===== config.mk =====
export PLATFORM = asap7
export DESIGN_NAME = nr_mul_seq
export DESIGN_NICKNAME = d
export VERILOG_FILES = /design/src/rtl/nr_mul_seq.sv
export SDC_FILE = /design/constraint.sdc
export NUM_CORES = 1
export LEC_CHECK = 0
export ABC_AREA = 0
export BUFFER_PORTS_ARGS = -buffer_cell BUFx2_ASAP7_75t_R
export CORE_ASPECT_RATIO = 0.9
export CORE_UTILIZATION = 25
export CORNER = BC
export DETAILED_ROUTE_END_ITERATION = 8
export GPL_TIMING_DRIVEN = 0
export PLACE_DENSITY = 0.39
export SETUP_SLACK_MARGIN = 30.0
export SLEW_MARGIN = 0
export SYNTH_ARGS = -nofsm -noshare
export SYNTH_HDL_FRONTEND = slang
export SYNTH_SLANG_ARGS = --single-unit

===== constraint.sdc =====
# times in ps, capacitances in fF
create_clock -name clk -period 1160 [get_ports clk]
set_input_delay 232 -clock clk [delete_from_list [all_inputs] [get_ports clk]]
set_output_delay 232 -clock clk [all_outputs]
set_load 0.5 [all_outputs]

===== src/rtl/nr_mul_seq.sv =====
// Sequential signed multiplier: radix-2 shift-add on operand magnitudes, one
// multiplier bit per clock, sign applied and optional arithmetic shift on completion.
module nr_mul_seq #(
    parameter int QW    = 32,
    parameter int DW    = 16,
    parameter int SHIFT = 0
) (
    input  logic             clk,
    input  logic             rst,
    input  logic             in_valid,
    output logic             in_ready,
    input  logic [QW-1:0]    q_in,
    input  logic [DW-1:0]    d_in,
    output logic             out_valid,
    input  logic             out_ready,
    output logic [QW+DW-1:0] p_out,
    output logic             busy
);

    localparam int PW = QW + DW;
    localparam int CW = (DW > 1) ? $clog2(DW) : 1;

    localparam logic [1:0] S_IDLE = 2'd0;
    localparam logic [1:0] S_RUN  = 2'd1;
    localparam logic [1:0] S_DONE = 2'd2;

    localparam logic [CW-1:0] CNT_LAST = CW'(DW - 1);

    logic [1:0]    state_q,  state_d;
    logic [CW-1:0] cnt_q,    cnt_d;
    logic [DW-1:0] mcand_q,  mcand_d;
    logic [QW-1:0] mplier_q, mplier_d;
    logic [PW-1:0] acc_q,    acc_d;
    logic          sign_q,   sign_d;
    logic [PW-1:0] p_q,      p_d;
    logic          ov_q,     ov_d;

    logic [QW-1:0]        q_mag;
    logic [DW-1:0]        d_mag;
    logic [PW-1:0]        partial;
    logic [PW-1:0]        acc_next;
    logic [PW-1:0]        signed_prod;
    logic signed [PW-1:0] signed_prod_s;
    logic [PW-1:0]        shifted;

    // Magnitude of the most-negative input is its own bit pattern read as unsigned.
    always_comb begin
        q_mag         = q_in[QW-1] ? -q_in : q_in;
        d_mag         = d_in[DW-1] ? -d_in : d_in;
        partial       = PW'(mplier_q) << cnt_q;
        acc_next      = mcand_q[0] ? (acc_q + partial) : acc_q;
        signed_prod   = sign_q ? -acc_next : acc_next;
        signed_prod_s = signed_prod;
        shifted       = signed_prod_s >>> SHIFT;
    end

    always_comb begin
        state_d  = state_q;
        cnt_d    = cnt_q;
        mcand_d  = mcand_q;
        mplier_d = mplier_q;
        acc_d    = acc_q;
        sign_d   = sign_q;
        p_d      = p_q;
        ov_d     = ov_q;
        case (state_q)
            S_IDLE: begin
                if (in_valid) begin
                    mplier_d = q_mag;
                    mcand_d  = d_mag;
                    sign_d   = q_in[QW-1] ^ d_in[DW-1];
                    cnt_d    = '0;
                    acc_d    = '0;
                    state_d  = S_RUN;
                end
            end
            S_RUN: begin
                acc_d   = acc_next;
                mcand_d = mcand_q >> 1;
                cnt_d   = cnt_q + CW'(1);
                if (cnt_q == CNT_LAST) begin
                    p_d     = shifted;
                    ov_d    = 1'b1;
                    state_d = S_DONE;
                end
            end
            S_DONE: begin
                if (out_ready) begin
                    ov_d    = 1'b0;
                    state_d = S_IDLE;
                end
            end
            default: begin
                ov_d    = 1'b0;
                state_d = S_IDLE;
            end
        endcase
    end

    always_ff @(posedge clk or posedge rst) begin
        if (rst) begin
            state_q  <= S_IDLE;
            cnt_q    <= '0;
            mcand_q  <= '0;
            mplier_q <= '0;
            acc_q    <= '0;
            sign_q   <= 1'b0;
            p_q      <= '0;
            ov_q     <= 1'b0;
        end else begin
            state_q  <= state_d;
            cnt_q    <= cnt_d;
            mcand_q  <= mcand_d;
            mplier_q <= mplier_d;
            acc_q    <= acc_d;
            sign_q   <= sign_d;
            p_q      <= p_d;
            ov_q     <= ov_d;
        end
    end

    assign in_ready  = (state_q == S_IDLE);
    assign busy      = (state_q == S_RUN) || (state_q == S_DONE);
    assign out_valid = ov_q;
    assign p_out     = p_q;

endmodule


==> impl_metrics.ini, run 1 <==
[outcome]
status = completed

[final_layout]
finalNetCount = 2718
syn_to_final_growth_pct = 10.5
layout-drive-gt1-share = 0.370
multi_input_area_um2 = 216
diodes = 0
seq_area_um2 = 57.6
n_fill_cell = 5567

[yosys]
ys_ff_latch = 152
syn_avg_cell_area_um2 = 0.123
synth_area_leader_cell = DFFASRHQNx1
yosysTopAreaCellShare = 0.197
ys_top_cells_by_count = NAND2x1 (198), AND2x2 (176), AO21x1 (168)
async_flop_share = 1.00
synth_cell_types = 52
synth.top_cells.by_area = DFFASRHQNx1 (20%), NAND2x1 (5.9%), OA21x2 (5.7%)
synthCells = 2391
synth.most_common_cell = NAND2x1
yosysSeqAreaShare = 0.197
synth_area_um2 = 293
yosys_warnings = 1
synth_ff_type = DFFASRHQNx1

[timing]
slew_violations = 0
period_needed_ps = 769
fin_crit_sh = 0.663
skew_ps = 15.5
slew_headroom = 0.577
fmax_ghz = 1.30
grt_setup_unrepaired = false
timing_hold_violations_final = 0
tns_ps = 0
tightest_slew_ps = 135
setup_viol = 0

[global_route]
gr-total-overflow = 0
grt_pass1_wl_mm = 15.2
grt_max_degree = 53
grt_util_all_layers = 0.0980
grt_pass1_vias = 22200

[critical_path]
cp.required_ps = 1212
cp_slowest_cell = DFFASRHQNx1
critPathArrivalTime_ps = 821
slowest_delay_ps = 39
endpoint_kind = flop
critPathTopFamily = simple AND/OR/NAND/NOR gates
critPathBufInv = 8
crit_top_cell = BUFx2
cp_max_fo = 10
start_kind = flop
criticalPathCategory = reg -> reg

[placed_design]
port_buffers = 101
gp_congestion = 0.609
hpwl_mm = 9.29

[drt]
dr_total_vias = 26200
drc = 0
avgViaCountPerCell = 8.82
drt_first_pass_iters = 4
antenna_left = 0
totalWireLength_mm = 11.0
wire_per_inst_um = 3.69
drt_iter0_drc = 520

[clocking]
clock_sinks = 152
ctsResizeCount = 0
cts_setup_buffers = 0
root_buffer = BUFx8
hold_buffers = 0
clock_latency_ps = 75
clk_pin_slew_worst_paths_ps = 11
cts_tree = done
cts_buffers = 17
clk_path_buf_depth = 2
htree_levels = 4

[floorplan]
die_area_um2 = 1310
rows = 119
die_h_um = 34.5
core_area_um2 = 1160
die_w_um = 38.1
io_pins = 103
initial_core_util = 0.253

[hold_path]
hp-class = reg -> reg

[run]
drv_cap = 0
==> per-layer routing <==
metal	wire, um	global-route usage	vias up
M6	2	0	0
M3	4820	0.178	1652
M4	1040	0.0340	136
M2	4940	0.254	15200
M7	0	0	-
M5	183	0.0151	6
M1	-	-	9246
==> metrics by stage <==
step	std cells	instance area [um2]	worst slack [ps]	hold WS, ps	utilization
CTS	2976	324	382	38.3	0.280
finish	2976	324	391	38.2	0.280
detailed placement	2944	317	404	37.6	0.274
floorplan	2542	300	476	36.3	-
global route	2976	324	373	39.7	0.280
global placement	2941	316	404	37.3	0.273
==> flip-flops by register name, summed over array words and instances, names as in the netlist <==
register,flops
out_valid,1
acc_q,48
state_q,2
cnt_q,4
sign_q,1
p_out,48
mplier_q,32
mcand_q,16
==> cell families (layout without fill, tap and decap cells) <==
family                   after synthesis  after routing  share of synthesized area
AND/OR/NAND/NOR                      961            961                      0.316
AO/OA/AOI/OAI                        833            833                      0.352
buffers and inverters                313            449                     0.0661
flip-flops                           152            152                      0.197
XOR/XNOR                             104            104                     0.0569
adder cells (fa/ha/maj)               27             27                     0.0123
other                                  1            152                   0.000149
==> final timing paths <==
kind,from,endpoint,slack (ps),cells past startpoint
setup / recovery,cnt_q[3],p_out[45],391,25
hold / removal,p_out[1],p_out[1],38,1
setup reg to reg,cnt_q[3],p_out[45],391,25
hold reg to reg,p_out[1],p_out[1],38,1
max in group asynchronous,rst,mplier_q[5],857,4
min in group asynchronous,rst,p_out[38],162,2
==> placed cells by master (no fill, tap or decap), types with 27 or more instances in the layout <==
cell / count
AO21x1: 168
XOR2x2: 33
AOI22x1: 42
INVx1: 150
DFFASRHQNx1: 152
AOI211x1: 27
OR4x1: 73
NOR3x1: 36
AO211x2: 27
BUFx2: 242
OA21x2: 163
NAND2x1: 198
AO32x1: 40
AND3x1: 92
AO22x1: 30
AND2x2: 176
OA211x2: 77
TIEHIx1: 152
OAI22x1: 30
OR2x2: 60
AND4x1: 82
AOI21x1: 64
OAI21x1: 86
OR3x1: 129
XNOR2x2: 71
NOR2x1: 56
==> final cells by class <==
cell class / count / area share
multi-input combinational: 1925 / 0.667
sequential: 152 / 0.178
buffer: 160 / 0.0390
tap: 298 / 0.0268
timing repair buffer: 104 / 0.0257
inverter: 153 / 0.0208
tie: 152 / 0.0205
clock buffer: 20 / 0.0174
clock inverter: 12 / 0.00477
==> worst reg2reg max path, stage by stage, from the launching register on <==
cell and delay (ps):
DFFASRHQNx1 39, BUFx2 23, BUFx2 34, BUFx2 36, BUFx2 38, BUFx2 35, BUFx2 36, NAND2x1 22
FAx1 29, INVx1 22, OR4x1 31, AO31x2 18, AO21x1 20, AO21x1 16, AO21x1 19, XNOR2x2 29
AND5x2 36, AND4x2 35, AND5x1 38, AND5x2 39, AND5x2 36, BUFx6f 19, AND5x2 34, AND4x1 28
OA21x2 18, OA31x2 19
Power of run 1 is not shown: default switching activity piles up to over one toggle a cycle in this logic, so the estimate is an artifact.
==> run 2: changes to the inputs <==
--- a/config.mk
+++ b/config.mk
@@ -12,7 +12,7 @@
 export CORNER = BC
 export DETAILED_ROUTE_END_ITERATION = 8
 export GPL_TIMING_DRIVEN = 0
-export PLACE_DENSITY = 0.39
+export PLACE_DENSITY = 0.4
 export SETUP_SLACK_MARGIN = 30.0
 export SLEW_MARGIN = 0
 export SYNTH_ARGS = -nofsm -noshare
==> constraint.sdc (replaced) <==
# times in ps, capacitances in fF
create_clock -name clk -period 642 [get_ports clk]
set_input_delay 128.4 -clock clk [delete_from_list [all_inputs] [get_ports clk]]
set_output_delay 128.4 -clock clk [all_outputs]
set_load 0.5 [all_outputs]
==> run 2 against run 1 <==
Compared with the run above:
- via count shrank 0.79%
- first-iteration DRC count shrank 15%
- setup slack lost 350 ps
- clock skew down 4.7 ps
- utilization is 0.38 points higher
- die area unchanged
- fmax grew 29%
- non-clock buffer count grew 24
- cell count is 0.81% higher
- critical path depth up 1
- register-to-register slack worse by 350 ps
- worst hold slack lost 0.66 ps
==> impl_metrics.ini, run 2 (synthesis results as in run 1) <==
[outcome]
status = completed

[drt]
drt_first_pass_iters = 4
wire_per_inst_um = 3.63
drt_iter0_drc = 441
drc = 0
avgViaCountPerCell = 8.68
antenna_left = 0
totalWireLength_mm = 10.9
dr_total_vias = 26000

[global_route]
grt_util_m4 = 0.0351
grt_util_all_layers = 0.0972
grt.m2_usage = 0.253
grt_max_degree = 47
grt_pass1_wl_mm = 15.1
use_m3 = 0.175
grt_pass1_vias = 22000
gr-total-overflow = 0
grt-busiest-layer = M2

[final_layout]
layout_common_cells = BUFx2 (234), NAND2x1 (196), AND2x2 (175)
utilization = 0.284
finalNetCount = 2742
layout-drive-gt1-share = 0.379
syn_to_final_growth_pct = 12.0
final_common_cell = BUFx2
fin_cells = 3000
diodes = 0

[timing]
fmax_ghz = 1.68
grt_setup_unrepaired = false
tightest_slew_ps = 140
period_needed_ps = 597
tns_ps = 0
skew_ps = 10.8
slew_headroom = 0.562
fin_crit_sh = 0.929
timing_hold_violations_final = 0
hold_ws_ps = 37.5
slew_violations = 0
setup_viol = 0

[critical_path]
cp_max_fo = 10
crit_top_cell = BUFx12f
critPathBufInv = 10
criticalPathCategory = reg -> reg
cp_slowest_cell = DFFASRHQNx1
start_kind = flop
path_depth = 26
slowest_delay_ps = 42
rrSetupSlack_ps = 45
critPathTopFamily = simple AND/OR/NAND/NOR gates
reg2reg_depth = 26
rr_startpoint = cnt_q[3]
cp.required_ps = 688
critPathArrivalTime_ps = 643
endpoint_kind = flop
crit_end = p_out[30]
rr_endpoint = p_out[30]
startpoint = cnt_q[3]

[hold_path]
hp-class = reg -> reg
hp-start = mcand_q[4]

[clocking]
htree_levels = 4
root_buffer = BUFx8
cts_buffers = 17
clk_path_buf_depth = 2
clock_latency_ps = 70
clock_sinks = 152
clk_pin_slew_worst_paths_ps = 11
cts_tree = done

[placed_design]
hpwl_mm = 9.18
dp.cells = 2944
gp_congestion = 0.617
port_buffers = 101

[floorplan]
die_h_um = 34.5
initial_core_util = 0.253
rows = 119
core_area_um2 = 1160
io_pins = 103
die_area_um2 = 1310
die_w_um = 38.1

[run]
drv_cap = 0
-- run 2: worst min-delay path by stage --
| stage | endpoint | cells after the start |
|---|---|---|
| after global routing | mcand_q[4] | 1 |
| after global placement | mcand_q[4] | 1 |
| after floorplan | mcand_q[3] | 1 |
| final | mcand_q[4] | 1 |
| after detailed placement | mcand_q[4] | 1 |
| after CTS | mcand_q[4] | 1 |
-- run 2: per-layer routing --
| metal | part of all wire | up-vias | wire length, um |
|---|---|---|---|
| M1 | - | 9293 | - |
| M2 | 0.45 | 15000 | 4860 |
| M3 | 0.43 | 1608 | 4720 |
| M4 | 0.10 | 120 | 1110 |
| M5 | 0.017 | 2 | 187 |
| M6 | 0 | 0 | 0 |
| M7 | 0 | - | 0 |
-- run 2: layout make-up --
class / count / area [um2]
Multi-Input combinational cell: 1925 / 217
Sequential cell: 152 / 57.6
Fill cell: 5510 / 829
Clock buffer: 20 / 5.85
Clock inverter: 12 / 1.88
Tap cell: 298 / 8.69
Inverter: 153 / 6.75
Tie cell: 152 / 6.65
Timing Repair Buffer: 128 / 10.5
Buffer: 160 / 13.6
-- run 2: stage by stage --
| step | cell area (um2) | worst slack, ps |
|---|---|---|
| detailed placement | 317 | -31.9 |
| floorplan | 300 | 32.5 |
| finish | 328 | 45.5 |
| CTS | 327 | 32.5 |
| global route | 328 | 29.7 |
| global placement | 316 | -33.0 |
-- run 2: repair_timing --
item,in CTS,in global routing
pin swaps,13,13
hold endpoints to repair,0,0
gates resized for setup,13,5
setup buffers,15,9
hold buffers,0,0
setup endpoints to repair,25,18
Power of run 2 is left out for the same reason.
==> run 3: changes to the inputs <==
--- a/config.mk
+++ b/config.mk
@@ -10,6 +10,7 @@
 export CORE_ASPECT_RATIO = 0.9
 export CORE_UTILIZATION = 25
 export CORNER = BC
+export CTS_BUF_LIST = BUFx4_ASAP7_75t_R
 export DETAILED_ROUTE_END_ITERATION = 8
 export GPL_TIMING_DRIVEN = 0
 export PLACE_DENSITY = 0.4
==> run 3 against run 2 <==
Compared with the run above:
- worst hold slack worse by 0.12 ps
- routed wire length stayed put
- die area stayed put
- first-iteration DRC count is 20% higher
- fmax is 0.45% higher
- count of clock-buffer cells in the layout is 2 lower
- critical endpoint unchanged
- utilization is 0.30 points lower
==> impl_metrics.ini, run 3 (synthesis results as in run 1) <==
[outcome]
status = completed

[final_layout]
finalNetCount = 2746
n_fill_cell = 5527
final_common_cell = BUFx2
multi_input_area_um2 = 217
layout_common_cells = BUFx2 (234), NAND2x1 (196), AND2x2 (175)
layout-drive-gt1-share = 0.381
syn_to_final_growth_pct = 10.8
seq_area_um2 = 57.6
diodes = 0
utilization = 0.281

[critical_path]
start_kind = flop
critPathArrivalTime_ps = 646
reg2reg_depth = 26
criticalPathCategory = reg -> reg
cp_max_fo = 10
rr_startpoint = cnt_q[3]
startpoint = cnt_q[3]
endpoint_kind = flop
cp.required_ps = 694

[timing]
slew_headroom = 0.575
setup_viol = 0
fin_crit_sh = 0.925
period_needed_ps = 594
fin_ws_ps = 48.1
tightest_slew_ps = 136
timing_hold_violations_final = 0
tns_ps = 0
fmax_ghz = 1.68
grt_setup_unrepaired = false
skew_ps = 7.28
slew_violations = 0

[hold_path]
holdPathStages = 1
hp-start = mcand_q[4]
hp-class = reg -> reg

[drt]
wl_m4_mm = 1.09
wl_m3_mm = 4.73
dr_total_vias = 26000
m2_length_mm = 4.89
antenna_left = 0
drt_first_pass_iters = 4
drc = 0
wire_per_inst_um = 3.62
totalWireLength_mm = 10.9
avgViaCountPerCell = 8.65
drt_iter0_drc = 527

[placed_design]
port_buffers = 101
hpwl_mm = 9.18
gp_congestion = 0.617
pre_cts_slack_ps = -31.9

[clocking]
cts_tree = done
root_buffer = BUFx4
clock_latency_ps = 68
clock_sinks = 152
htree_levels = 4
cts_buffers = 17
clk_pin_slew_worst_paths_ps = 21
hold_buffers = 0
clk_path_buf_depth = 2

[floorplan]
die_area_um2 = 1310
initial_core_util = 0.253
rows = 119
io_pins = 103
core_area_um2 = 1160
die_h_um = 34.5
die_w_um = 38.1

[global_route]
grt_pass1_wl_mm = 15.1
grt_pass1_vias = 22000
grt_util_all_layers = 0.0971
grt_max_degree = 47
gr-total-overflow = 0

[run]
drv_cap = 0
[run 3: cell types whose count changed in the layout (fill, tap and decap cells not counted), sizes merged]
| cell | delta |
|---|---|
| BUF | +2 |
| INV | +2 |
[run 3: final timing paths]
kind                              end  slack [ps]
max                         p_out[30]          48
max in group asynchronous   acc_q[15]         460
min reg2reg                mcand_q[4]          37
min in group asynchronous   p_out[47]          67
min                        mcand_q[4]          37
max reg2reg                 p_out[30]          48
[run 3: worst max-delay path, stage by stage (launching register included)]
cell and delay [ps]:
DFFASRHQNx1 45, BUFx6f 17, BUFx6f 14, BUFx12f 14
BUFx12f 16, BUFx12f 14, BUFx12f 15, NAND2x2 12
FAx1 18, BUFx3 19, OA33x2 31, AND3x2 20
OA21x2 18, OR4x2 41, AND2x4 20, BUFx3 13
AO221x2 27, OA211x2 29, OR4x1 30, AND2x2 20
AND5x2 22, BUFx6f 15, BUFx3 17, AO21x1 21
OA21x2 15, XOR2x2 24, AO21x1 13
[run 3: what timing repair did]
| action | CTS | global route |
|---|---|---|
| pin swaps | 11 | 15 |
| gates resized for setup | 13 | 5 |
| endpoints found under the setup margin | 23 | 22 |
| setup buffers | 12 | 16 |
[run 3: cell type report]
cell class                      instances  area share
Tie cell                              152      0.0205
Multi-Input combinational cell       1925       0.667
Clock buffer                           18     0.00566
Clock inverter                         14     0.00615
Timing Repair Buffer                  132      0.0335
Sequential cell                       152       0.177
Tap cell                              298      0.0268
Inverter                              153      0.0208
Buffer                                160      0.0417
[run 3: metrics by stage]
stage               hold slack (ps)  instance area (um2)  cells
global route                   38.8                  325   3004
global placement               37.2                  316   2941
floorplan                      36.3                  300   2542
finish                         37.4                  325   3004
CTS                            37.7                  323   2988
detailed placement             37.7                  317   2944
[run 3: per-layer routing]
metal	vias up	global-route usage
M5	2	0.0138
M2	14900	0.253
M1	9301	-
M7	-	0
M6	0	0
M4	108	0.0357
M3	1636	0.174
Power of run 3 is left out for the same reason.
